===== config.mk =====
export PLATFORM = ihp-sg13g2
export DESIGN_NAME = hazard_flush_ctrl
export DESIGN_NICKNAME = d
export VERILOG_FILES = /design/src/rtl/ctrl_pkg.sv /design/src/rtl/sat_counter.sv /design/src/rtl/hazard_flush_ctrl.sv
export SDC_FILE = /design/constraint.sdc
export NUM_CORES = 1
export LEC_CHECK = 0
export ABC_AREA = 0
export CAP_MARGIN = 20
export CORE_AREA = 24 24 137 140
export CTS_BUF_LIST = sg13g2_buf_4
export DETAILED_ROUTE_END_ITERATION = 12
export DIE_AREA = 0 0 161 164
export DONT_BUFFER_PORTS = 1
export HOLD_SLACK_MARGIN = 0.08
export SLEW_MARGIN = 20
export SYNTH_ARGS = -nofsm -noshare
export SYNTH_HDL_FRONTEND = slang
export SYNTH_SLANG_ARGS = --single-unit

===== constraint.sdc =====
create_clock -name clk -period 1.8 [get_ports clk]
set_clock_uncertainty 0.05 [all_clocks]
set_input_delay 0.18 -clock clk [delete_from_list [all_inputs] [get_ports clk]]
set_output_delay 0.18 -clock clk [all_outputs]
set_load 0.05 [all_outputs]

===== src/rtl/ctrl_pkg.sv =====
// Shared definitions for the pipeline hazard/flush controller:
// opcodes, FSM state encoding and register-index width.
package ctrl_pkg;

  localparam int unsigned REG_W = 2;

  localparam logic [3:0] ALU_ADD = 4'b0000;
  localparam logic [3:0] ALU_SUB = 4'b0001;
  localparam logic [3:0] ALU_AND = 4'b0010;
  localparam logic [3:0] ALU_OR  = 4'b0011;
  localparam logic [3:0] ALU_MUL = 4'b1010;

  typedef enum logic [1:0] {
    RUN      = 2'd0,
    BR_FLUSH = 2'd1,
    MUL_BUSY = 2'd2
  } state_e;

endpackage


===== src/rtl/sat_counter.sv =====
// Saturating up-counter with asynchronous active-high reset; holds at all-ones.
module sat_counter #(
  parameter int unsigned W = 16
) (
  input  logic         clk,
  input  logic         rst,
  input  logic         inc_i,
  output logic [W-1:0] count_o
);

  logic [W-1:0] count_q;
  logic [W-1:0] count_d;

  always_comb begin
    count_d = count_q;
    if (inc_i && (count_q != '1)) count_d = count_q + 1'b1;
  end

  always_ff @(posedge clk or posedge rst) begin
    if (rst) count_q <= '0;
    else     count_q <= count_d;
  end

  assign count_o = count_q;

endmodule


===== src/rtl/hazard_flush_ctrl.sv =====
// Pipeline stall/flush sequencer: load-use stalls, EX branch redirects and
// multi-cycle multiply occupancy, plus saturating debug counters.
module hazard_flush_ctrl
  import ctrl_pkg::*;
#(
  parameter logic [3:0]  MUL_OP      = ALU_MUL,
  parameter int unsigned MUL_LAT     = 3,
  parameter int unsigned FLUSH_EXTRA = 1,
  parameter int unsigned CNT_W       = 16
) (
  input  logic             clk,
  input  logic             rst,
  input  logic [REG_W-1:0] id_rs,
  input  logic [REG_W-1:0] id_rt,
  input  logic             id_uses_rs,
  input  logic             id_uses_rt,
  input  logic             ex_reg_write,
  input  logic             ex_mem_read,
  input  logic [REG_W-1:0] ex_rd,
  input  logic [3:0]       ex_alu_op,
  input  logic             ex_branch_taken,
  input  logic [7:0]       ex_branch_target,
  output logic             pc_write,
  output logic             if_id_write,
  output logic             if_id_flush,
  output logic             id_ex_write,
  output logic             id_ex_flush,
  output logic             ex_mem_flush,
  output logic             pc_redirect,
  output logic [7:0]       pc_target,
  output logic [CNT_W-1:0] stall_cycles,
  output logic [CNT_W-1:0] flush_events
);

  localparam logic [3:0] MUL_CNT = 4'((MUL_LAT > 1) ? MUL_LAT - 2 : 0);
  localparam logic [3:0] BR_CNT  = 4'((FLUSH_EXTRA > 0) ? FLUSH_EXTRA - 1 : 0);

  state_e     state_q, state_d;
  logic [3:0] cnt_q, cnt_d;
  logic       load_use;
  logic       redirect_evt;
  logic       stall_evt;

  assign load_use = ex_mem_read & ex_reg_write &
                    ((id_uses_rs & (id_rs == ex_rd)) | (id_uses_rt & (id_rt == ex_rd)));

  always_comb begin
    state_d      = state_q;
    cnt_d        = cnt_q;
    pc_write     = 1'b1;
    if_id_write  = 1'b1;
    if_id_flush  = 1'b0;
    id_ex_write  = 1'b1;
    id_ex_flush  = 1'b0;
    ex_mem_flush = 1'b0;
    pc_redirect  = 1'b0;
    pc_target    = ex_branch_target;
    redirect_evt = 1'b0;
    unique case (state_q)
      RUN: begin
        if (ex_branch_taken) begin
          pc_redirect  = 1'b1;
          if_id_flush  = 1'b1;
          id_ex_flush  = 1'b1;
          redirect_evt = 1'b1;
          if (FLUSH_EXTRA > 0) begin
            state_d = BR_FLUSH;
            cnt_d   = BR_CNT;
          end
        end else if ((ex_alu_op == MUL_OP) && (MUL_LAT > 1)) begin
          pc_write     = 1'b0;
          if_id_write  = 1'b0;
          id_ex_write  = 1'b0;
          ex_mem_flush = 1'b1;
          cnt_d        = MUL_CNT;
          state_d      = MUL_BUSY;
        end else if (load_use) begin
          pc_write    = 1'b0;
          if_id_write = 1'b0;
          id_ex_flush = 1'b1;
        end
      end
      BR_FLUSH: begin
        if_id_flush = 1'b1;
        if (cnt_q == '0) state_d = RUN;
        else             cnt_d   = cnt_q - 1'b1;
      end
      MUL_BUSY: begin
        // cnt==0 is the cycle the multiply result leaves EX, so outputs stay default.
        if (cnt_q != '0) begin
          pc_write     = 1'b0;
          if_id_write  = 1'b0;
          id_ex_write  = 1'b0;
          ex_mem_flush = 1'b1;
          cnt_d        = cnt_q - 1'b1;
        end else begin
          state_d = RUN;
        end
      end
      default: state_d = RUN;
    endcase
    if (rst) begin
      pc_write     = 1'b0;
      if_id_write  = 1'b0;
      id_ex_write  = 1'b0;
      if_id_flush  = 1'b1;
      id_ex_flush  = 1'b1;
      ex_mem_flush = 1'b1;
      pc_redirect  = 1'b0;
      redirect_evt = 1'b0;
    end
  end

  always_ff @(posedge clk or posedge rst) begin
    if (rst) begin
      state_q <= RUN;
      cnt_q   <= '0;
    end else begin
      state_q <= state_d;
      cnt_q   <= cnt_d;
    end
  end

  assign stall_evt = ~pc_write & ~rst;

  sat_counter #(.W(CNT_W)) u_stall_cnt (
    .clk     (clk),
    .rst     (rst),
    .inc_i   (stall_evt),
    .count_o (stall_cycles)
  );

  sat_counter #(.W(CNT_W)) u_flush_cnt (
    .clk     (clk),
    .rst     (rst),
    .inc_i   (redirect_evt),
    .count_o (flush_events)
  );

endmodule


==> summary.md, run 1 <==
| Metric | Value |
|---|---|
| Clock buffer count from CTS | `9` |
| HPWL Detailed | `around 6 mm` |
| Tapcell Cnt | `0` |
| Die area | `26400 sq um` |
| Post-route setup TNS | `0 ns` |
| DRC | `0` |
| Pwr Density | `566.7 nW/um^2` |
| Clk slew on worst S/H paths | `0.04 ns` |
| DIE WIDTH | `between 150 and 200 um` |
| Max-fanout violation count | `0` |
| Vias in the first global route | `1667` |
| Hold endpoint | `state_q[1]` |
| Core Box Area | `about 13000 sq um` |
| Leakage | `approximately 550 nW` |
| Max Slew Vio Count | `0` |
| Via count | `roughly 1600` |
| Post-synthesis area per instance | `17.07 sq um` |
| Hold Path Depth | `2` |
| Max_cap viols | `0` |
| Dpl cell area | `3930 sq um` |
| Antenna Cells | `0` |
| Most common cell after layout, fill and taps aside | `buf_1` |
| Max Root-Sink Buffers | `2` |
| Critical path class | `flop to flop` |
| CP Launch Type | `flop` |
| Critical path fanouts, max | `8` |
| Bufs and invs on worst path | `1` |
| Critical path arrival | `1.63 ns` |
| Worst skew pair latency | `0.23 ns` |
| Routability Congestion | `~0.55` |
| Reg2Reg Depth | `7` |
| Final setup viols | `0` |
| Final Cycle Share | `88.21%` |
| CTS root buffer | `buf_4` |
| Register area share after synthesis | `49.57%` |
| Syn_nets | `~250` |
| Detail Route Antenna Nets | `0` |
| Slowest cell delay on critical path | `between 0.3 and 0.4 ns` |
| RR Startpoint | `cnt_q[0]` |
| Post-Place Cells | `~250` |
| Initial DRC count | `57` |
| GRT overflow | `0` |
| Cell variety after synth | `33` |
| WL final | `roughly 7.3 mm` |
| Largest net degree at the start of global routing | `9` |
| CTS tree | `built` |
| CTS Sinks | `38` |
| First-pass DRT Iterations | `4` |
| Initial antenna violation count | `0` |
| Pwr Total | `0.002316 W` |
| Drt via density | `6.112` |
| Initial core utilization | `29.36%` |
| FF+latch count, synth | `38` |
| GRT Total Usage | `under 10%` |
| VDD IR max | `~4500 uV` |
| CP required | `1.84 ns` |
| Number of fill cells | `859` |
| Crit path time final | `roughly 1.6 ns` |
| Fin nets | `284` |
| Max frequency | `~630 MHz` |
| WL/cell | `28.09 um` |
| Post-Syn Area | `3756 sq um` |
| Hold Startpoint | `ex_branch_taken` |
| CP max-delay cell | `a22oi_1` |
| P&R area growth vs syn | `8.840%` |
| PortBufs | `0` |
| Post-Layout Cell Count | `259` |
| RSZ-0062 raised after global routing | `false` |
| First-pass GRT wire length | `11.15 mm` |
| Cell Rows | `30` |
| Most frequent cells in the layout | `buf_1, dfrbpq_1, nand2_1` |
| Synth Warn # | `1` |
| FF-to-FF End | `u_stall_cnt.count_o[6]` |
| Final Hold Viols | `0` |
| CP startpoint | `cnt_q[0]` |
| Hold Crit Class | `primary input to flop` |
| Crit path cell chain | `nor4_2 -> nand2b_1 -> a21oi_2 -> a22oi_1 -> buf_1 -> nand3b_1 -> xnor2_1` |
| Post-cts repair resize count | `0` |
| R2R setup slack | `0.21 ns` |
| Chip Height | `164 um` |
| I/O pin cnt | `72` |
| Share of layout cells above drive strength 1 | `9.266%` |
| Worst Max-Slew Pin Slew | `0.3767 ns` |
| H-tree depth | `3` |
| Delay-heaviest family, CP | `simple AND/OR/NAND/NOR gates` |
| Slew margin rel. | `a little over four fifths` |
| Crit end category | `flop` |
| Post-Syn Instances | `220` |
| Post-route cell area | `approximately 4100 sq um` |
| Status | `finished, final reports clean` |
cells by family (layout without fill, tap and decap cells):
logic type	Yosys count	after routing	share of synthesized area (%)
AO/OA/AOI/OAI	27	27	7.245
flip-flops	38	38	49.57
AND/OR/NAND/NOR	101	101	26.18
multiplexers	7	7	3.382
buffers and inverters	26	65	5.507
XOR/XNOR	21	21	8.116
routing by layer:
layer	global-route usage [%]	part of all wire (%)	vias up	wire, um
Metal1	-	-	851	-
Metal2	8.834	48	719	3476
Metal5	0	0	-	0
Metal4	0.01746	0.91	0	66
Metal3	6.739	51	13	3733
final cells by class:
| cell class | count | area, sq um | area share [%] |
|---|---|---|---|
| Clock buffer | 9 | 130.6 | 3.196 |
| Inverter | 12 | 67.13 | 1.642 |
| Sequential cell | 38 | 1862 | 45.54 |
| Timing Repair Buffer | 42 | 321.1 | 7.856 |
| Clock inverter | 2 | 10.89 | 0.2663 |
| Multi-Input combinational cell | 156 | 1696 | 41.50 |
per-stage QoR:
step	worst slack (ns)	util, %	hold slack (ns)
after floorplan	0.1015	-	0.2258
after global placement	0.3051	30.72	0.2475
after detailed placement	0.2233	30.72	0.2545
after CTS	0.2027	31.96	0.08799
after global routing	0.07650	31.96	0.08637
final	0.2122	31.96	0.09398
flip-flops by register name, summed over array words and instances (netlist names):
signal / cells
cnt_q: 4
state_q: 2
u_flush_cnt.count_o: 16
u_stall_cnt.count_o: 16
what timing repair did:
action	4_1_cts	5_1_grt
hold buffers	1	0
setup endpoints to repair	0	0
setup buffers	0	0
hold endpoints to repair	1	0
worst reg2reg max path: cells and delay by family, from the launching register on:
| kind | cells | stage delay [ns] |
|---|---|---|
| simple gates | 3 | 0.47 |
| compound gates | 2 | 0.39 |
| flops | 1 | 0.22 |
| buf+inv | 1 | 0.22 |
| xor+xnor | 1 | 0.10 |
cell usage after synthesis:
library cell,instances,share of area [%]
dfrbpq_1,38,50
nand2_1,17,3.3
nor2_1,17,3.3
xnor2_1,16,6.2
a21oi_1,14,3.4
inv_1,12,1.7
buf_1,11,2.1
and2_1,10,2.4
nand2b_1,9,2.2
nand4_1,9,2.6
nand3_1,8,1.9
mux2_1,7,3.4
and4_1,6,2.3
o21ai_1,6,1.4
nand3b_1,5,1.7
xor2_1,5,1.9
nor3_1,3,0.72
or2_1,3,0.72
a21o_1,2,0.68
a221oi_1,2,0.77
a22oi_1,2,0.58
buf_8,2,1.3
nor2_2,2,0.58
nor2b_1,2,0.48
nor3_2,2,0.87
nor4_2,2,1.2
or2_2,2,0.58
a21oi_2,1,0.39
and3_1,1,0.34
buf_4,1,0.39
nand2_2,1,0.29
nor2b_2,1,0.34
or4_1,1,0.39
power by group:
part / switching [W] / total, W / internal [W]
logic: 0.000407 / 0.000561 / 0.000154
registers: 0.0000536 / 0.00138 / 0.00132
clock network: 0.000193 / 0.000379 / 0.000186
worst max path at each step:
stage / end / slack [ns] / cells past startpoint
global route: u_stall_cnt.count_o[6] / 0.08 / 7
floorplan: u_stall_cnt.count_o[14] / 0.10 / 6
CTS: u_stall_cnt.count_o[6] / 0.20 / 7
detailed placement: u_stall_cnt.count_o[6] / 0.22 / 7
global placement: u_stall_cnt.count_o[1] / 0.31 / 7
finish: u_stall_cnt.count_o[6] / 0.21 / 7
Note: power is estimated with default switching activity, not from simulation.
==> run 2, diff against run 1 <==
--- a/config.mk
+++ b/config.mk
@@ -16,4 +16,5 @@
 export SLEW_MARGIN = 20
 export SYNTH_ARGS = -nofsm -noshare
 export SYNTH_HDL_FRONTEND = slang
+export SYNTH_HIERARCHICAL = 1
 export SYNTH_SLANG_ARGS = --single-unit
==> summary.md, run 2 <==
| Metric | Value |
|---|---|
| Share of layout cells above drive strength 1 | `6.977% (was 9.266%)` |
| I/O pin cnt | `72 (unchanged)` |
| Top-count cell post-synth | `dfrbpq_1 (unchanged)` |
| Commonest cells post-synth | `dfrbpq_1, a21oi_1, nand2_1, nand4_1 (was dfrbpq_1, nand2_1, nor2_1)` |
| Cell Rows | `30 (unchanged)` |
| PortBufs | `0 (unchanged)` |
| CTS Sinks | `38 (unchanged)` |
| Pwr Density | `599.3 nW/um^2 (was 566.7 nW/um^2)` |
| FF+latch count, synth | `38 (unchanged)` |
| Critical path class | `flop to output pin (was flop to flop)` |
| Initial DRC count | `82 (was 57)` |
| Drt via density | `6.295 (was 6.112)` |
| Final Hold Viols | `0 (unchanged)` |
| Via count | `1624 (was 1583)` |
| CP required | `1.57 ns (was 1.84 ns)` |
| Max Slew Vio Count | `0 (unchanged)` |
| Yosys top cell area share | `50.17% (was 49.57%)` |
| Worst Max-Slew Pin Slew | `0.3262 ns (was 0.3767 ns)` |
| Postcts setup bufs | `0 (unchanged)` |
| Final setup viols | `0 (unchanged)` |
| Final worst-path setup slack | `0.1533 ns (was 0.2122 ns)` |
| Synth top area cells | `dfrbpq_1, nand4_1, a21oi_1, xnor2_1, nand3_1 (was dfrbpq_1, xnor2_1, a21oi_1, mux2_1, nand2_1)` |
| Most frequent cells in the layout | `dfrbpq_1, buf_1, a21oi_1 (was buf_1, dfrbpq_1, nand2_1)` |
| Syn_nets | `251 (was 245)` |
| Cell variety after synth | `31 (was 33)` |
| DRC | `0 (unchanged)` |
| Routability Congestion | `0.4916 (was 0.5458)` |
| WHS | `0.09664 ns (was 0.09398 ns)` |
| Antenna Cells | `0 (unchanged)` |
| CTS root buffer | `buf_4 (unchanged)` |
| WL final | `7.224 mm (was 7.276 mm)` |
| Crit end category | `output pin (was flop)` |
| Max_cap viols | `0 (unchanged)` |
| Max-fanout violation count | `0 (unchanged)` |
| CTS tree | `built (unchanged)` |
| Post-synthesis area per instance | `16.42 sq um (was 17.07 sq um)` |
| DIE WIDTH | `161 um (unchanged)` |
| Most common cell after layout, fill and taps aside | `dfrbpq_1 (was buf_1)` |
| Critical path arrival | `1.42 ns (was 1.63 ns)` |
| Register area share after synthesis | `50.17% (was 49.57%)` |
| P&R area growth vs syn | `7.971% (was 8.840%)` |
| Largest net degree at the start of global routing | `9 (unchanged)` |
| Final Cycle Share | `91.48% (was 88.21%)` |
| Leakage | `560.9 nW (was 554.6 nW)` |
| Chip Height | `164 um (unchanged)` |
| First-pass DRT Iterations | `4 (unchanged)` |
| Synth Warn # | `5 (was 1)` |
| WL/cell | `28.00 um (was 28.09 um)` |
| Post-Syn Instances | `226 (was 220)` |
| Max frequency | `607.3 MHz (was 629.8 MHz)` |
| VDD IR max | `5256 uV (was 4532 uV)` |
| Place WS | `0.1395 ns (was 0.2233 ns)` |
| Crit path time final | `1.647 ns (was 1.588 ns)` |
| Post-route setup TNS | `0 ns (unchanged)` |
| Status | `finished, final reports clean (unchanged)` |
| Largest area contributor in the netlist | `dfrbpq_1 (unchanged)` |
| Post-Syn Area | `3710 sq um (was 3756 sq um)` |
| Detail Route Antenna Nets | `0 (unchanged)` |
| Fin nets | `283 (was 284)` |
| Hold Buf Count CTS | `1 (unchanged)` |
| GRT overflow | `0 (unchanged)` |
| GRT Total Usage | `3.904% (was 3.840%)` |
| Clk slew on worst S/H paths | `0.04 ns (about the same)` |
| HPWL Detailed | `5.894 mm (was 6.002 mm)` |
| Final core utilization | `31.32% (was 31.96%)` |
| RSZ-0062 raised after global routing | `false (unchanged)` |
| Core Box Area | `12790 sq um (unchanged)` |
| Clock buffer count from CTS | `9 (unchanged)` |
| Hold Crit Class | `primary input to flop (unchanged)` |
| Tapcell Cnt | `0 (unchanged)` |
| H-tree depth | `3 (unchanged)` |
| CP Launch Type | `flop (unchanged)` |
| Worst skew pair latency | `0.22 ns (was 0.23 ns)` |
| Vias in the first global route | `1629 (was 1667)` |
| Initial antenna violation count | `0 (unchanged)` |
| Initial core utilization | `29.01% (was 29.36%)` |
| Die area | `26400 sq um (unchanged)` |
| First-pass GRT wire length | `11.30 mm (was 11.15 mm)` |
| Post-cts repair resize count | `0 (unchanged)` |
| Max Root-Sink Buffers | `2 (unchanged)` |
| Slew margin rel. | `86.99% (was 84.98%)` |
| Critical path fanouts, max | `5 (was 8)` |
| Synth Flop Type | `dfrbpq_1 (unchanged)` |
==> run 2: changes by cell type after synthesis, sizes merged, moves of 4 or more <==
cell    delta
xnor2      -4
o21ai      +9
nand4      +9
nand3      +7
and2       -5
nor2b      +4
nor2       -9
a21oi      +7
and4       -6
nand3b     -4
==> run 2: cells by family (layout without fill, tap and decap cells) <==
kind of cell	after synthesis	in the layout	synth area share, %
muxes	6	6	2.934
and+or+nand+nor	103	103	26.31
xor gates and xnor gates	15	15	5.868
buffers and inverters	25	57	4.792
DFF	38	38	50.17
AOI/OAI and AO/OA	39	39	9.927
==> run 2: final timing paths <==
check                      slack (ns)  depth (start not counted)                      end       startpoint
max in group asynchronous        1.10                          3   u_stall_cnt/count_o[8]              rst
min                               0.1                          2               state_q[1]  ex_branch_taken
max reg2reg                      0.26                          9  u_stall_cnt/count_o[12]         cnt_q[0]
max                              0.15                          6              if_id_write         cnt_q[0]
min in group asynchronous        0.11                          1   u_flush_cnt/count_o[1]              rst
min reg2reg                      0.26                          2                 cnt_q[1]         cnt_q[1]
==> run 2: cell type report <==
cell class	instances	area, sq um
Fill cell	846	8785
Sequential cell	38	1862
Multi-Input combinational cell	163	1682
Timing Repair Buffer	33	250.4
Clock buffer	9	130.6
Inverter	13	70.76
Clock inverter	2	10.89
==> run 2: power by group <==
part / internal, W / total (W) / switching [W]
Sequential: 0.00135 / 0.00156 / 0.000214
Combinational: 0.000149 / 0.000463 / 0.000314
Clock: 0.000186 / 0.000373 / 0.000186
Total: 0.00169 / 0.00240 / 0.000714
==> run 2: critical path: stages (launching register included) <==
cell,delay [ns]
dfrbpq_1,0.21
nor3_1,0.18
a21o_1,0.16
a21oi_2,0.07
or2_1,0.26
nor2b_2,0.07
buf_2,0.23
==> run 2: per-stage QoR <==
stage / power (W) / cell area, sq um / std cells
finish: 0.002401 / 4006 / 258
global route: 0.002528 / 4006 / 258
CTS: 0.002428 / 4006 / 258
detailed placement: 0.002050 / 3848 / 246
global placement: 0.002038 / 3848 / 246
floorplan: 0.001956 / 3721 / 226
==> run 2: metal layers <==
metal / wire length [um] / track usage (%) / up-vias / share of wire (%)
Metal1: - / - / 880 / -
Metal3: 2906 / 5.646 / 14 / 40
Metal2: 4265 / 10.60 / 730 / 59
Metal5: 0 / 0 / - / 0
Metal4: 52 / 0 / 0 / 0.72
==> run 3, diff against run 2 <==
--- a/config.mk
+++ b/config.mk
@@ -5,12 +5,12 @@
 export SDC_FILE = /design/constraint.sdc
 export NUM_CORES = 1
 export LEC_CHECK = 0
-export ABC_AREA = 0
+export ABC_AREA = 1
 export CAP_MARGIN = 20
-export CORE_AREA = 24 24 137 140
+export CORE_AREA = 24 24 143 146
 export CTS_BUF_LIST = sg13g2_buf_4
 export DETAILED_ROUTE_END_ITERATION = 12
-export DIE_AREA = 0 0 161 164
+export DIE_AREA = 0 0 167 170
 export DONT_BUFFER_PORTS = 1
 export HOLD_SLACK_MARGIN = 0.08
 export SLEW_MARGIN = 20
==> summary.md, run 3 <==
| Metric | Value |
|---|---|
| Status | `finished, final reports clean (unchanged)` |
| Worst skew pair latency | `0.23 ns (was 0.22 ns)` |
| Final Hold Viols | `0 (unchanged)` |
| Critical path class | `flop to flop (was flop to output pin)` |
| CP startpoint | `u_flush_cnt/count_o[1] (was cnt_q[0])` |
| CTS Sinks | `38 (unchanged)` |
| Yosys top cell area share | `44.96% (was 50.17%)` |
| WL final | `8.468 mm (was 7.224 mm)` |
| Clock buffer count from CTS | `9 (unchanged)` |
| First-pass DRT Iterations | `4 (unchanged)` |
| FF/Latch Area | `1876 sq um (was 1862 sq um)` |
| Max Slew Vio Count | `0 (unchanged)` |
| Core Box Area | `13890 sq um (was 12790 sq um)` |
| Synth Flop Type | `dfrbpq_1 (unchanged)` |
| First-pass GRT wire length | `13.05 mm (was 11.30 mm)` |
| Post-Place Cells | `318 (was 246)` |
| Detail Route Antenna Nets | `0 (unchanged)` |
| Share of layout cells above drive strength 1 | `18.13% (was 6.977%)` |
| HPWL Detailed | `6.591 mm (was 5.894 mm)` |
| Cell Rows | `31 (was 30)` |
| GRT overflow | `0 (unchanged)` |
| Hold Crit Class | `primary input to flop (unchanged)` |
| Crit path capture | `u_flush_cnt/count_o[11] (was if_id_write)` |
| Antenna Cells | `0 (unchanged)` |
| Die area | `28390 sq um (was 26400 sq um)` |
| CTS root buffer | `buf_4 (unchanged)` |
| Leakage | `591.5 nW (was 560.9 nW)` |
| Fin nets | `362 (was 283)` |
| Commonest cells post-synth | `nand2_1, nand3_1, dfrbpq_1 (was dfrbpq_1, a21oi_1, nand2_1, nand4_1)` |
| Clk slew on worst S/H paths | `0.05 ns (was 0.04 ns)` |
| Critical path fanouts, max | `5 (unchanged)` |
| Post-Syn Area | `4140 sq um (was 3710 sq um)` |
| Initial antenna violation count | `0 (unchanged)` |
| Most common cell after layout, fill and taps aside | `nand2_1 (was dfrbpq_1)` |
| Final setup viols | `0 (unchanged)` |
| Register area share after synthesis | `44.96% (was 50.17%)` |
| DRC | `0 (unchanged)` |
| Reg2Reg Depth | `13 (was 9)` |
| Max frequency | `587.8 MHz (was 607.3 MHz)` |
| Drt via density | `5.699 (was 6.295)` |
| FF-to-FF End | `u_flush_cnt/count_o[11] (was u_stall_cnt/count_o[12])` |
| Place WS | `-0.07269 ns (was 0.1395 ns)` |
| FF+latch count, synth | `38 (unchanged)` |
| Pwr Total | `0.002490 W (was 0.002401 W)` |
| Tapcell Cnt | `0 (unchanged)` |
| Post-synthesis area per instance | `14.53 sq um (was 16.42 sq um)` |
| Initial DRC count | `99 (was 82)` |
| DIE WIDTH | `167 um (was 161 um)` |
| H-tree depth | `3 (unchanged)` |
| Hold Startpoint | `ex_branch_taken (unchanged)` |
| Final Cycle Share | `94.51% (was 91.48%)` |
| Crit path time final | `1.701 ns (was 1.647 ns)` |
| Final worst-path setup slack | `0.09887 ns (was 0.1533 ns)` |
| Max Root-Sink Buffers | `2 (unchanged)` |
| Area of the multi-input gates | `1974 sq um (was 1682 sq um)` |
| Synth top area cells | `dfrbpq_1, nand2_1, nand3_1, nand2_2, xnor2_1 (was dfrbpq_1, nand4_1, a21oi_1, xnor2_1, nand3_1)` |
| GRT Total Usage | `4.085% (was 3.904%)` |
| Number of fill cells | `939 (was 846)` |
| Slew margin rel. | `77.03% (was 86.99%)` |
| VDD IR max | `5579 uV (was 5256 uV)` |
| Chip Height | `170 um (was 164 um)` |
| CP required | `1.86 ns (was 1.57 ns)` |
| Via count | `1949 (was 1624)` |
| CTS tree | `built (unchanged)` |
| Worst Max-Slew Pin Slew | `0.5759 ns (was 0.3262 ns)` |
| Routability Congestion | `0.5864 (was 0.4916)` |
| RR Startpoint | `u_flush_cnt/count_o[1] (was cnt_q[0])` |
| CP Launch Type | `flop (unchanged)` |
| Cell variety after synth | `24 (was 31)` |
| Largest area contributor in the netlist | `dfrbpq_1 (unchanged)` |
| Pwr Density | `536.0 nW/um^2 (was 599.3 nW/um^2)` |
| Most frequent cells in the layout | `nand2_1, buf_1, nand3_1 (was dfrbpq_1, buf_1, a21oi_1)` |
| Critical path arrival | `1.76 ns (was 1.42 ns)` |
| Vias in the first global route | `2016 (was 1629)` |
| WL/cell | `24.76 um (was 28.00 um)` |
| Crit end category | `flop (was output pin)` |
| WHS | `0.09951 ns (was 0.09664 ns)` |
| R2R setup slack | `0.1 ns (was 0.26 ns)` |
| Syn_nets | `310 (was 251)` |
| Synth Warn # | `5 (unchanged)` |
| Post-Syn Instances | `285 (was 226)` |
| Top-count cell post-synth | `nand2_1 (was dfrbpq_1)` |
| Initial core utilization | `29.80% (was 29.01%)` |
| PortBufs | `0 (unchanged)` |
| Max-fanout violation count | `0 (unchanged)` |
| I/O pin cnt | `72 (unchanged)` |
| P&R area growth vs syn | `12.18% (was 7.971%)` |
| Largest net degree at the start of global routing | `9 (unchanged)` |
| Post-Layout Cell Count | `342 (was 258)` |
| Max_cap viols | `0 (unchanged)` |
-- run 3: changes by cell type after synthesis, moves of 5 or more --
cell,previous run,this run
nand3_1,15,39
nor3_1,8,3
nor3_2,0,6
nor2b_1,6,11
a21oi_1,21,10
mux2_1,6,1
inv_1,13,28
nand2_1,18,49
xor2_1,3,8
o21ai_1,15,10
nand2_2,0,26
nand4_1,18,3
-- run 3: per-layer routing --
layer	global-route usage [%]	wire length, um	vias up
Metal5	0	0	-
Metal4	0	102	0
Metal3	6.838	3970	28
Metal2	9.850	4396	874
Metal1	-	-	1047
-- run 3: stage by stage --
stage / instance area, sq um / setup TNS [ns] / utilization (%)
finish: 4645 / 0 / 33.43
global route: 4645 / -0.006999 / 33.43
CTS: 4581 / 0 / 32.98
detailed placement: 4369 / -0.4798 / 31.45
global placement: 4369 / 0 / 31.45
floorplan: 4155 / -0.7365 / -
-- run 3: how the worst min path moves through the flow --
stage	endpoint	depth (start not counted)
detailed placement	cnt_q[3]	1
finish	state_q[1]	3
global placement	cnt_q[3]	1
global route	state_q[1]	3
floorplan	cnt_q[3]	1
CTS	state_q[1]	3
-- run 3: final cells by class --
class | count | share of cell area, %
timing repair buffer | 56 | 10.04
clock inverter | 7 | 0.8203
sequential | 38 | 40.39
inverter | 29 | 3.437
clock buffer | 9 | 2.813
multi-input combinational | 203 | 42.50
-- run 3: what timing repair did --
item / in CTS / in global routing
setup buffers: 1 / 5
hold endpoints to repair: 3 / 0
endpoints found under the setup margin: 8 / 24
pin swaps: 3 / 6
hold buffers: 2 / 0
gates resized for setup: 2 / 6
-- run 3: critical path, stage by stage (launching register included) --
cell and delay [ns]:
dfrbpq_2 0.20, nand2_2 0.09, nor3_2 0.15, nand4_1 0.12, buf_2 0.12, nor3_2 0.11
nand3_1 0.15, nor3_2 0.12, nand3_1 0.11, buf_1 0.10, nand2_2 0.06, buf_4 0.12
nand2_1 0.05, nand2_1 0.04
-- run 3: logic make-up after synthesis --
| logic type | after synthesis | share of synthesized area, % |
|---|---|---|
| AOI/OAI and AO/OA | 21 | 4.689 |
| xor gates and xnor gates | 22 | 7.713 |
| buffers and inverters | 44 | 7.362 |
| DFF | 38 | 44.96 |
| muxes | 1 | 0.4382 |
| and+or+nand+nor | 159 | 34.84 |
-- run 3: report_power, final --
| part | switching (W) | internal [W] |
|---|---|---|
| Sequential | 0.0000716 | 0.00133 |
| Combinational | 0.000467 | 0.000212 |
| Clock | 0.000213 | 0.000195 |
| Total | 0.000752 | 0.00174 |
